**src/rtl/intr_ctrl.sv**
```systemverilog
// intr_ctrl: NR_SRC-line interrupt controller on the UIBI slave bus with fixed-priority claim/complete.
// Optional macro INTR_CTRL_LEVEL_EN: sources are level-sensitive instead of rising-edge captured.
module intr_ctrl #(
    parameter int NR_SRC = 4,
    parameter int XLEN   = 32
) (
    input  logic              clk,
    input  logic              rst,
    input  logic [NR_SRC-1:0] src_i,
    output logic              irq_o,
    input  logic              bus_req,
    input  logic              bus_wen,
    input  logic [XLEN-1:0]   bus_addr,
    input  logic [1:0]        bus_mode,
    input  logic [XLEN-1:0]   bus_dat_i,
    output logic [XLEN-1:0]   bus_dat_o,
    output logic              bus_ready
);
    localparam logic [1:0] MODE_WORD   = 2'b10;
    localparam logic [1:0] REG_PENDING = 2'd0;
    localparam logic [1:0] REG_ENABLE  = 2'd1;
    localparam logic [1:0] REG_CLAIM   = 2'd2;
    localparam logic [1:0] REG_STATUS  = 2'd3;

    typedef enum logic {
        ST_IDLE    = 1'b0,
        ST_SERVICE = 1'b1
    } state_t;

    state_t            state_r;
    state_t            state_next_s;
    logic [NR_SRC-1:0] pending_r;
    logic [NR_SRC-1:0] enable_r;
    logic [NR_SRC-1:0] src_d_r;
    logic [4:0]        in_service_id_r;
    logic              irq_r;
    logic [XLEN-1:0]   dat_r;

    logic              rd_s;
    logic              wr_s;
    logic [1:0]        sel_s;
    logic              any_s;
    logic [4:0]        win_id_s;
    logic [NR_SRC-1:0] win_mask_s;
    logic              claim_hit_s;
    logic              complete_hit_s;
    logic [NR_SRC-1:0] w1c_s;
    logic [NR_SRC-1:0] pending_next_s;
    logic [XLEN-1:0]   rdata_s;
    logic              unused_s;

    assign rd_s  = bus_req && !bus_wen && (bus_mode == MODE_WORD);
    assign wr_s  = bus_req && bus_wen && (bus_mode == MODE_WORD);
    assign sel_s = bus_addr[3:2];

    assign claim_hit_s    = rd_s && (sel_s == REG_CLAIM) && (state_r == ST_IDLE) && any_s;
    assign complete_hit_s = wr_s && (sel_s == REG_CLAIM) && (state_r == ST_SERVICE)
                            && (bus_dat_i[4:0] == in_service_id_r);
    assign w1c_s          = (wr_s && (sel_s == REG_PENDING)) ? bus_dat_i[NR_SRC-1:0] : '0;

    // Lowest-index enabled pending source wins the claim.
    always_comb begin
        any_s      = 1'b0;
        win_id_s   = 5'd0;
        win_mask_s = '0;
        for (int i = 0; i < NR_SRC; i++) begin
            if (!any_s && pending_r[i] && enable_r[i]) begin
                any_s         = 1'b1;
                win_id_s      = 5'(i + 1);
                win_mask_s[i] = 1'b1;
            end else begin
                any_s = any_s;
            end
        end
    end

`ifdef INTR_CTRL_LEVEL_EN
    // Level mode: pending simply mirrors the request lines.
    always_comb begin
        pending_next_s = src_i;
    end

    assign unused_s = ^{bus_addr, bus_dat_i, src_d_r, w1c_s, win_mask_s};
`else
    // Edge mode: a rise on the same cycle as a clear keeps the bit set.
    always_comb begin
        pending_next_s = (pending_r & ~(w1c_s | (claim_hit_s ? win_mask_s : '0)))
                         | (src_i & ~src_d_r);
    end

    assign unused_s = ^{bus_addr, bus_dat_i};
`endif

    // Claim/complete state transitions.
    always_comb begin
        case (state_r)
            ST_IDLE:    state_next_s = claim_hit_s ? ST_SERVICE : ST_IDLE;
            ST_SERVICE: state_next_s = complete_hit_s ? ST_IDLE : ST_SERVICE;
            default:    state_next_s = ST_IDLE;
        endcase
    end

    // Register read multiplexer; anything but a decoded word read returns zero.
    always_comb begin
        case (sel_s)
            REG_PENDING: rdata_s = XLEN'(pending_r);
            REG_ENABLE:  rdata_s = XLEN'(enable_r);
            REG_CLAIM:   rdata_s = claim_hit_s ? XLEN'(win_id_s) : '0;
            REG_STATUS:  rdata_s = XLEN'({in_service_id_r, state_r == ST_SERVICE});
            default:     rdata_s = '0;
        endcase
        if (!rd_s) begin
            rdata_s = '0;
        end else begin
            rdata_s = rdata_s;
        end
    end

    // All state and registered outputs; irq looks at the next state so claim/complete act in one cycle.
    always_ff @(posedge clk) begin
        if (!rst) begin
            state_r         <= ST_IDLE;
            pending_r       <= '0;
            enable_r        <= '0;
            src_d_r         <= '0;
            in_service_id_r <= 5'd0;
            irq_r           <= 1'b0;
            dat_r           <= '0;
        end else begin
            state_r   <= state_next_s;
            pending_r <= pending_next_s;
            src_d_r   <= src_i;
            dat_r     <= rdata_s;
            irq_r     <= (state_next_s == ST_IDLE) && (|(pending_r & enable_r));
            if (wr_s && (sel_s == REG_ENABLE)) begin
                enable_r <= bus_dat_i[NR_SRC-1:0];
            end else begin
                enable_r <= enable_r;
            end
            if (claim_hit_s) begin
                in_service_id_r <= win_id_s;
            end else if (complete_hit_s) begin
                in_service_id_r <= 5'd0;
            end else begin
                in_service_id_r <= in_service_id_r;
            end
        end
    end

    assign irq_o     = irq_r;
    assign bus_dat_o = dat_r;
    assign bus_ready = 1'b1;

endmodule

```
**config.mk**
```make
export PLATFORM = ihp-sg13g2
export DESIGN_NAME = intr_ctrl
export DESIGN_NICKNAME = d
export VERILOG_FILES = /design/src/rtl/intr_ctrl.sv
export SDC_FILE = /design/constraint.sdc
export NUM_CORES = 1
export LEC_CHECK = 0
export ABC_AREA = 1
export BUFFER_PORTS_ARGS = -buffer_cell sg13g2_buf_2
export CORE_MARGIN = 20
export CORE_UTILIZATION = 40
export DETAILED_ROUTE_END_ITERATION = 6
export GPL_TIMING_DRIVEN = 0
export PLACE_DENSITY_LB_ADDON = 0.25
export SYNTH_ARGS = -nofsm -noshare
export SYNTH_HDL_FRONTEND = slang
export SYNTH_SLANG_ARGS = --single-unit
```
**constraint.sdc**
```tcl
create_clock -name clk -period 2.35 [get_ports clk]
set_clock_uncertainty 0.1 [all_clocks]
set_input_delay 0.235 -clock clk [delete_from_list [all_inputs] [get_ports clk]]
set_output_delay 0.235 -clock clk [all_outputs]
set_load 0.05 [all_outputs]
```
==> impl_metrics.ini, run 1 <==
[final_layout]
drive_gt1_frac = 0.1692
fillers = 330
antenna_cells = 0
nets = 333
regArea_um2 = 1029
area_delta_synth_final_pct = 27.11
multi_input_area_um2 = 948.9

[pwr]
p_sw_frac = 0.2103
ir_worst_vdd_mv = 3.133
power.leakage_nw = 165.4
p_sw_w = 0.0001606
internal-power_w = 0.0006029
comb_power_share = 0.134
clockPowerShare = 0.214
p_per_area_nw_per_um2 = 256.5
seqPwrFrac = 0.653

[synthesis]
ys_ff_latch = 21
avgSynthCellArea_um2 = 12.87
yosysWarnings = 1
syn_inst = 182
ys_types = 23
synth_area_um2 = 2342
ys_seq_area_frac = 0.4392
postSynth.topFlopCell = dfrbpq_1

[floorplan]
fp.dieH_um = 116.5
initial_core_util = 0.4273
rows = 19
tap_cells = 0
io_pins = 108
die_w_um = 116.5
die-area_um2 = 13580
core_um2 = 5481

[sta]
drv_fanout = 0
hold_viol_final = 0
slew_viol_final = 0
relSlewSlack = 0.9084
period_share = 0.4512
tns_ns = 0
fmax_mhz = 943.1
layout_min_cycle_time_ns = 1.060
hold-worst-slack_ns = 0.09456
worst_pin_slew_ns = 0.2297
rsz0062_at_grt = false
setup_viol = 0

[critical_path]
r2r_slack_ns = 1.30
required_ns = 2.32
crit_type = in2reg
reg2reg_from = state_r
worstRegToRegCells = 6
end_kind = register
r2r_end = in_service_id_r[1]
critical_path.startpoint_type = primary input
crit_fanout = 5
worstPathArrival_ns = 1.03

[global_routing]
grt_pass1_wl_mm = 7.329
grt_usage = 0.04978
antenna_found_initial = 0
grt_remaining_overflow = 0
grt_pass1_vias = 1139
grt_max_degree = 9

[drt]
wl_per_cell_um = 17.87
drc_errors = 0
vias = 1118
routed_wl_mm = 4.645
drt_iter0_markers = 72
via_per_inst = 4.300
drt.antenna.violating_nets = 0
drt_pass1_iterations = 4

[cts]
htree_levels = 2
post-cts-setup-buffers = 0
clk_latency_ns = 0.19
cts-resized-gates = 0
hold_buffers = 0
cts_tree = done
cts_buffers = 5
cts_buffer_depth = 2
cts_sinks = 21
cts_root_buf = buf_4
clk_pin_slew_worst_paths_ns = 0.04

[worst_hold_path]
min-delay-path-class = in2reg
hp-start = src_i[2]
hold_depth = 3
whs_endpoint = src_d_r[2]

[place]
port_buffers = 21
dp_hpwl_mm = 3.861
routabilityCongestion = 0.5206

[run]
maxCapViolCount = 0

[run_status]
outcome = finished, final reports clean
power by group through the flow:
stage	Clock (W)	Sequential, W	Combinational, W
global route	0.000183	0.000498	0.000112
CTS	0.000168	0.000498	0.0000987
floorplan	0	0.000503	0.0000792
finish	0.000163	0.000498	0.000102
detailed placement	0	0.000504	0.0000984
global placement	0	0.000504	0.0000971
cell type report:
class,instances,area share
Inverter,22,0.04205
Multi-Input combinational cell,107,0.3187
Clock inverter,3,0.005484
Buffer,30,0.07556
Timing Repair Buffer,22,0.06642
Clock buffer,5,0.02438
Sequential cell,21,0.3455
Tie cell,50,0.1219
cells in the final DEF (no fill, tap or decap), drive strengths merged:
master / Yosys / layout
tielo: 1 / 28
xor2: 1 / 1
a22oi: 1 / 1
nor2: 20 / 20
o21ai: 8 / 8
buf: 30 / 57
a21oi: 11 / 11
tiehi: 1 / 22
nor2b: 4 / 4
nand2b: 7 / 7
inv: 22 / 25
nand2: 35 / 35
xnor2: 2 / 2
dfrbpq: 21 / 21
and3: 1 / 1
a221oi: 1 / 1
nand3: 14 / 14
and2: 2 / 2
synthesized netlist by cell type, types with 2 or more instances:
cell | instances | area [um^2]
nand2_1 | 27 | 196.0
dfrbpq_1 | 21 | 1029
nor2b_1 | 2 | 18.14
buf_1 | 29 | 210.5
nor2_1 | 16 | 116.1
a21oi_1 | 11 | 99.79
and2_1 | 2 | 18.14
inv_2 | 3 | 21.77
nand2_2 | 8 | 87.09
nor2b_2 | 2 | 25.40
o21ai_1 | 8 | 72.58
nand2b_1 | 7 | 63.50
inv_1 | 19 | 103.4
nand3_1 | 14 | 127.0
xnor2_1 | 2 | 29.03
nor2_2 | 4 | 43.55
flip-flops by register name, indices dropped and copies added, names as in the netlist:
name and cells:
in_service_id_r 3, src_d_r 4, state_r 1, pending_r 4, enable_r 4, irq_o 1, bus_dat_o 4
worst max path at each step:
stage                start                  to  slack, ns  depth (start not counted)
6_report       bus_mode[0]  in_service_id_r[1]       1.29                          9
5_1_grt            state_r               irq_o       1.20                          7
3_5_place_dp   bus_mode[0]  in_service_id_r[1]       1.11                          9
2_1_floorplan  bus_mode[0]  in_service_id_r[0]       1.35                          8
3_3_place_gp   bus_addr[2]  in_service_id_r[1]       1.13                          9
4_1_cts        bus_mode[0]  in_service_id_r[1]       1.30                          9
worst max-delay path: stages:
cell     delay [ns]
buf_2          0.06
inv_2          0.02
nor2b_2        0.13
nand2_2        0.07
nor2b_2        0.13
nand3_1        0.17
nand2_1        0.10
nor2_1         0.05
nor2_1         0.06
cells by family (layout without fill, tap and decap cells):
| kind of cell | after synthesis | in the layout | synth area share |
|---|---|---|---|
| and+or+nand+nor | 83 | 83 | 0.3021 |
| buffers and inverters | 52 | 82 | 0.1495 |
| AOI/OAI and AO/OA | 21 | 21 | 0.08442 |
| DFF | 21 | 21 | 0.4392 |
| xor gates and xnor gates | 3 | 3 | 0.01859 |
| other | 2 | 50 | 0.006197 |
stage by stage:
step | std cells | instance area [um^2] | util | total power (W) | setup WS (ns)
detailed placement | 252 | 2889 | 0.5270 | 0.0006026 | 1.111
global route | 260 | 2977 | 0.5432 | 0.0007931 | 1.198
global placement | 251 | 2881 | 0.5257 | 0.0006012 | 1.130
finish | 260 | 2977 | 0.5432 | 0.0007636 | 1.290
CTS | 260 | 2977 | 0.5432 | 0.0007651 | 1.297
floorplan | 230 | 2691 | - | 0.0005825 | 1.347
per-layer routing:
layer,share of wire,vias up,track usage,wire length [um]
Metal1,-,659,-,-
Metal2,0.55,455,0.1232,2552
Metal3,0.45,4,0.08124,2083
Metal4,0.0017,0,0,8
Metal5,0,-,0,0
No activity file was read; power rests on OpenSTA's default activity.
==> run 2: changes to the inputs <==
==> constraint.sdc (replaced) <==
create_clock -name clk -period 1 [get_ports clk]
set_clock_uncertainty 0.1 [all_clocks]
set_input_delay 0.1 -clock clk [delete_from_list [all_inputs] [get_ports clk]]
set_output_delay 0.1 -clock clk [all_outputs]
set_load 0.05 [all_outputs]
==> run 2 against run 1 <==
Net effect: routed wire length is 6.0% higher; hold slack lost 0.075 ns; sequential share of layout area decreased by 2.0 points; highest routed layer unchanged; critical path type is now reg2reg; the run now ends with negative setup slack unresolved; sequential cell count did not move; global-route usage up 0.074 points; cell area increased by 7.7%.
==> impl_metrics.ini, run 2 (synthesized netlist as in run 1, its figures left out) <==
[drt]
drt_pass1_iterations = 4
via_per_inst = 4.300
routed_wl_mm = 4.926
drc_errors = 0
drt.antenna.violating_nets = 0
wl_per_cell_um = 17.78
vias = 1191
drt_iter0_markers = 78

[final_layout]
regArea_um2 = 1043
drive_gt1_frac = 0.2491
fillers = 322
design_area_um2 = 3208
area_delta_synth_final_pct = 36.95
final_cells = 277
layout_commonest_cell = buf_1
nets = 350
mostFrequentLayoutCells = buf_1, tielo, buf_2
multi_input_area_um2 = 999.7
antenna_cells = 0

[place]
postPlaceCellArea_um2 = 2889
place_ws_ns = -0.1042
dp_cells = 252
port_buffers = 21
dp_hpwl_mm = 3.861
routabilityCongestion = 0.5206

[pwr]
p_sw_frac = 0.2095
seqPwrFrac = 0.649
power.leakage_nw = 153.6
comb_power_share = 0.141
ir_worst_vdd_mv = 4.409
totalPowerFinal_w = 0.001813
p_sw_w = 0.0003798
p_per_area_nw_per_um2 = 565.2
clockPowerShare = 0.210
internal-power_w = 0.001433

[critical_path]
end_kind = register
crit_type = reg2reg
max_stage_delay_ns = 0.20
crit_buf_inv = 1
cp_top_family = simple AND/OR/NAND/NOR gates
cp_slowest_cell = dfrbpq_2
required_ns = 0.98
worstPathArrival_ns = 1.00
critical_path.startpoint_type = register
crit_fanout = 5
crit_path_cell_trace = nor2_2 -> nor2b_2 -> buf_1 -> nand3_1 -> nand2b_1 -> o21ai_1

[sta]
relSlewSlack = 0.9076
fmax_mhz = 971.5
hold_viol_final = 0
rsz0062_at_grt = true
setup_viol = 7
drv_fanout = 0
fin_ws_ns = -0.02939
worst_pin_slew_ns = 0.2317
period_share = 1.029
slew_viol_final = 0
layout_min_cycle_time_ns = 1.029

[global_routing]
grt_pass1_wl_mm = 7.459
grt_max_degree = 9
grt_pass1_vias = 1149
antenna_found_initial = 0
grt_remaining_overflow = 0
grt_usage = 0.05053

[cts]
clk_latency_ns = 0.19
cts_root_buf = buf_4
cts_sinks = 21
clk_pin_slew_worst_paths_ns = 0.04
cts_buffers = 5
cts_buffer_depth = 2
htree_levels = 2
cts_tree = done

[run_status]
outcome = complete, but fails checks
violations = negative setup slack

[floorplan]
die-area_um2 = 13580
rows = 19
initial_core_util = 0.4273
io_pins = 108
fp.dieH_um = 116.5
tap_cells = 0
core_um2 = 5481
die_w_um = 116.5

[run]
maxCapViolCount = 0

[worst_hold_path]
min-delay-path-class = in2reg
## run 2: changes by cell type in the layout (fill, tap and decap cells not counted), moves of 5 or more
| cell | change |
|---|---|
| buf_1 | +11 |
| nand2_1 | -5 |
| dfrbpq_2 | +8 |
| nor2_2 | +8 |
| dfrbpq_1 | -8 |
| nand2_2 | +5 |
| nor2_1 | -8 |
## run 2: area by class of cell
| type | count | area share |
|---|---|---|
| clock inverters | 3 | 0.005090 |
| flip-flops and latches | 21 | 0.3252 |
| repair buffers | 39 | 0.1126 |
| inverters | 22 | 0.03959 |
| plain buffers | 30 | 0.07014 |
| tie cells | 50 | 0.1131 |
| clock buffers | 5 | 0.02262 |
| multi-input cells | 107 | 0.3117 |
## run 2: stage by stage
step / util / hold slack (ns) / setup TNS [ns]
2_1_floorplan: - / 0.08876 / 0
3_3_place_gp: 0.5257 / 0.1478 / -0.5137
3_5_place_dp: 0.5270 / 0.1564 / -0.7252
4_1_cts: 0.5581 / 0.02060 / -0.008119
5_1_grt: 0.5852 / 0.03909 / -0.5477
6_report: 0.5852 / 0.01955 / -0.09939
## run 2: per-layer routing
layer   vias to the layer above  global-route usage  wire length, um
Metal1                      693                   -                -
Metal2                      486              0.1266             2791
Metal4                        0                   0               58
Metal5                        -                   0                0
Metal3                       12             0.08124             2076
## run 2: power by group through the flow
stage	clock network, W	registers (W)	logic [W]
final	0.000381	0.00118	0.000256
after global routing	0.000431	0.00118	0.000278
after CTS	0.000395	0.00117	0.000241
after detailed placement	0	0.00118	0.000231
after global placement	0	0.00118	0.000228
after floorplan	0	0.00118	0.000186
## run 2: timing repair
item	in CTS	in global routing
gates resized for setup	5	18
setup buffers	1	12
endpoints found under the setup margin	5	10
endpoints found under the hold margin	6	0
hold buffers	4	0
pin swaps	2	13
## run 2: path summary, 6_finish.rpt
kind	start	endpoint	slack [ns]	depth (start not counted)
worst max-delay path	state_r	pending_r[3]	-0.03	6
worst min-delay path	rst	src_d_r[2]	0.02	3
worst max register to register	state_r	pending_r[3]	-0.03	6
worst min register to register	src_d_r[0]	pending_r[0]	0.17	1
## run 2: worst min-delay path, delay by kind of cell
| kind | cells | cell delay (ns) |
|---|---|---|
| buffers and inverters | 2 | 0.13 |
| AND/OR/NAND/NOR | 1 | 0.05 |
==> run 3: changes to the inputs <==
--- a/config.mk
+++ b/config.mk
@@ -6,10 +6,10 @@
 export NUM_CORES = 1
 export LEC_CHECK = 0
 export ABC_AREA = 1
-export BUFFER_PORTS_ARGS = -buffer_cell sg13g2_buf_2
 export CORE_MARGIN = 20
 export CORE_UTILIZATION = 40
 export DETAILED_ROUTE_END_ITERATION = 6
+export DONT_BUFFER_PORTS = 1
 export GPL_TIMING_DRIVEN = 0
 export PLACE_DENSITY_LB_ADDON = 0.25
 export SYNTH_ARGS = -nofsm -noshare
==> run 3 against run 2 <==
Net effect: the run still ends with negative setup slack unresolved; largest power group unchanged; hold slack improved by 0.011 ns; sequential cell count unchanged; die area unchanged; via count decreased by 7.6%; critical path depth increased by 1; clock-buffer cell count unchanged; combinational power decreased by 4%; final cell count decreased by 4.7%; first-iteration DRC count decreased by 44%; routed wire length decreased by 4.4%; register-to-register slack improved by 0.02 ns.
==> impl_metrics.ini, run 3 (synthesized netlist as in run 1, its figures left out) <==
[final_layout]
nets = 337
drive_gt1_frac = 0.1742
regArea_um2 = 1043
mostFrequentLayoutCells = buf_1, tielo, nand2_1, tiehi, inv_1
layout_commonest_cell = buf_1
area_delta_synth_final_pct = 34.62
fillers = 336
multi_input_area_um2 = 997.9
antenna_cells = 0

[pwr]
seqPwrFrac = 0.653
internal-power_w = 0.001436
ir_worst_vdd_mv = 9.310
clockPowerShare = 0.211
p_sw_frac = 0.2037
comb_power_share = 0.136
p_sw_w = 0.0003674
power.leakage_nw = 156.0
p_per_area_nw_per_um2 = 572.0

[run_status]
violations = negative setup slack
outcome = complete, but fails checks

[drt]
drc_errors = 0
drt_iter0_markers = 44
via_per_inst = 4.170
routed_wl_mm = 4.707
wl_per_cell_um = 17.83
drt_pass1_iterations = 4
vias = 1101
drt.antenna.violating_nets = 0

[critical_path]
end_kind = register
worstPathArrival_ns = 0.99
crit_type = reg2reg
r2r_slack_ns = -0.008
crit_fanout = 5
required_ns = 0.98
critical_path.startpoint_type = register

[global_routing]
grt_pass1_vias = 1098
grt_pass1_wl_mm = 7.315
grt_usage = 0.05001
antenna_found_initial = 0
grt_max_degree = 9
grt_remaining_overflow = 0

[place]
dp_hpwl_mm = 3.730
port_buffers = 0
routabilityCongestion = 0.5181
place_ws_ns = -0.03032

[cts]
clk_pin_slew_worst_paths_ns = 0.04
cts_sinks = 21
clk_latency_ns = 0.19
htree_levels = 2
cts_tree = done
cts_root_buf = buf_4
cts_buffers = 5
cts_buffer_depth = 2

[floorplan]
initial_core_util = 0.4273
core_um2 = 5481
fp.dieH_um = 116.5
die_w_um = 116.5
die-area_um2 = 13580
rows = 19
tap_cells = 0
io_pins = 108

[sta]
worst_pin_slew_ns = 0.2173
period_share = 1.008
drv_fanout = 0
setup_viol = 3
fin_ws_ns = -0.008077
fmax_mhz = 992.0
hold_viol_final = 0
tns_ns = -0.01740
relSlewSlack = 0.9134
slew_viol_final = 0
rsz0062_at_grt = true
layout_min_cycle_time_ns = 1.008

[run]
maxCapViolCount = 0

[worst_hold_path]
min-delay-path-class = in2reg
[run 3: final timing paths]
check / start / end / cells after the start
setup / recovery: state_r / in_service_id_r[0] / 7
hold / removal: bus_req / bus_dat_o[2] / 4
setup reg to reg: state_r / in_service_id_r[0] / 7
hold reg to reg: src_d_r[1] / pending_r[1] / 1
[run 3: power by group through the flow]
stage / clock network (W) / logic (W) / registers [W]
after detailed placement: 0 / 0.000196 / 0.00119
after global routing: 0.000430 / 0.000269 / 0.00118
after CTS: 0.000396 / 0.000232 / 0.00118
after floorplan: 0 / 0.000186 / 0.00118
after global placement: 0 / 0.000194 / 0.00119
final: 0.000380 / 0.000246 / 0.00118
[run 3: critical path, cell delays in order, from the launching register on]
cell      delay, ns
dfrbpq_2       0.20
nor2_2         0.05
nor2b_2        0.17
nand3_1        0.12
buf_2          0.11
nand2_2        0.06
nor2_2         0.05
nor2_1         0.04
[run 3: layout make-up]
class | count | area share
Sequential cell | 21 | 0.3308
Multi-Input combinational cell | 107 | 0.3165
Tie cell | 50 | 0.1151
Timing Repair Buffer | 26 | 0.09781
Buffer | 30 | 0.07135
Inverter | 22 | 0.04028
Clock buffer | 5 | 0.02301
Clock inverter | 3 | 0.005178
[run 3: metrics by stage]
| stage | total power (W) | util | area (um^2) | instances | hold WS, ns |
|---|---|---|---|---|---|
| finish | 0.001804 | 0.5753 | 3153 | 264 | 0.03105 |
| global route | 0.001877 | 0.5753 | 3153 | 264 | 0.02578 |
| CTS | 0.001804 | 0.5554 | 3045 | 256 | 0.01405 |
| detailed placement | 0.001383 | 0.4922 | 2698 | 231 | 0.09575 |
| global placement | 0.001380 | 0.4909 | 2691 | 230 | 0.09493 |
| floorplan | 0.001369 | - | 2691 | 230 | 0.08876 |
[run 3: routing by layer]
metal   vias to the layer above  global-route usage  wire length, um
Metal3                       13             0.08254             2069
Metal4                        0                   0               54
Metal2                      420              0.1225             2584
Metal1                      668                   -                -
Metal5                        -                   0                0
[run 3: repair_timing]
item | in CTS | in global routing
endpoints found under the setup margin | 5 | 10
setup buffers | 4 | 8
hold buffers | 13 | 0
hold endpoints to repair | 19 | 0
resized for setup | 7 | 15
pin swaps | 3 | 10
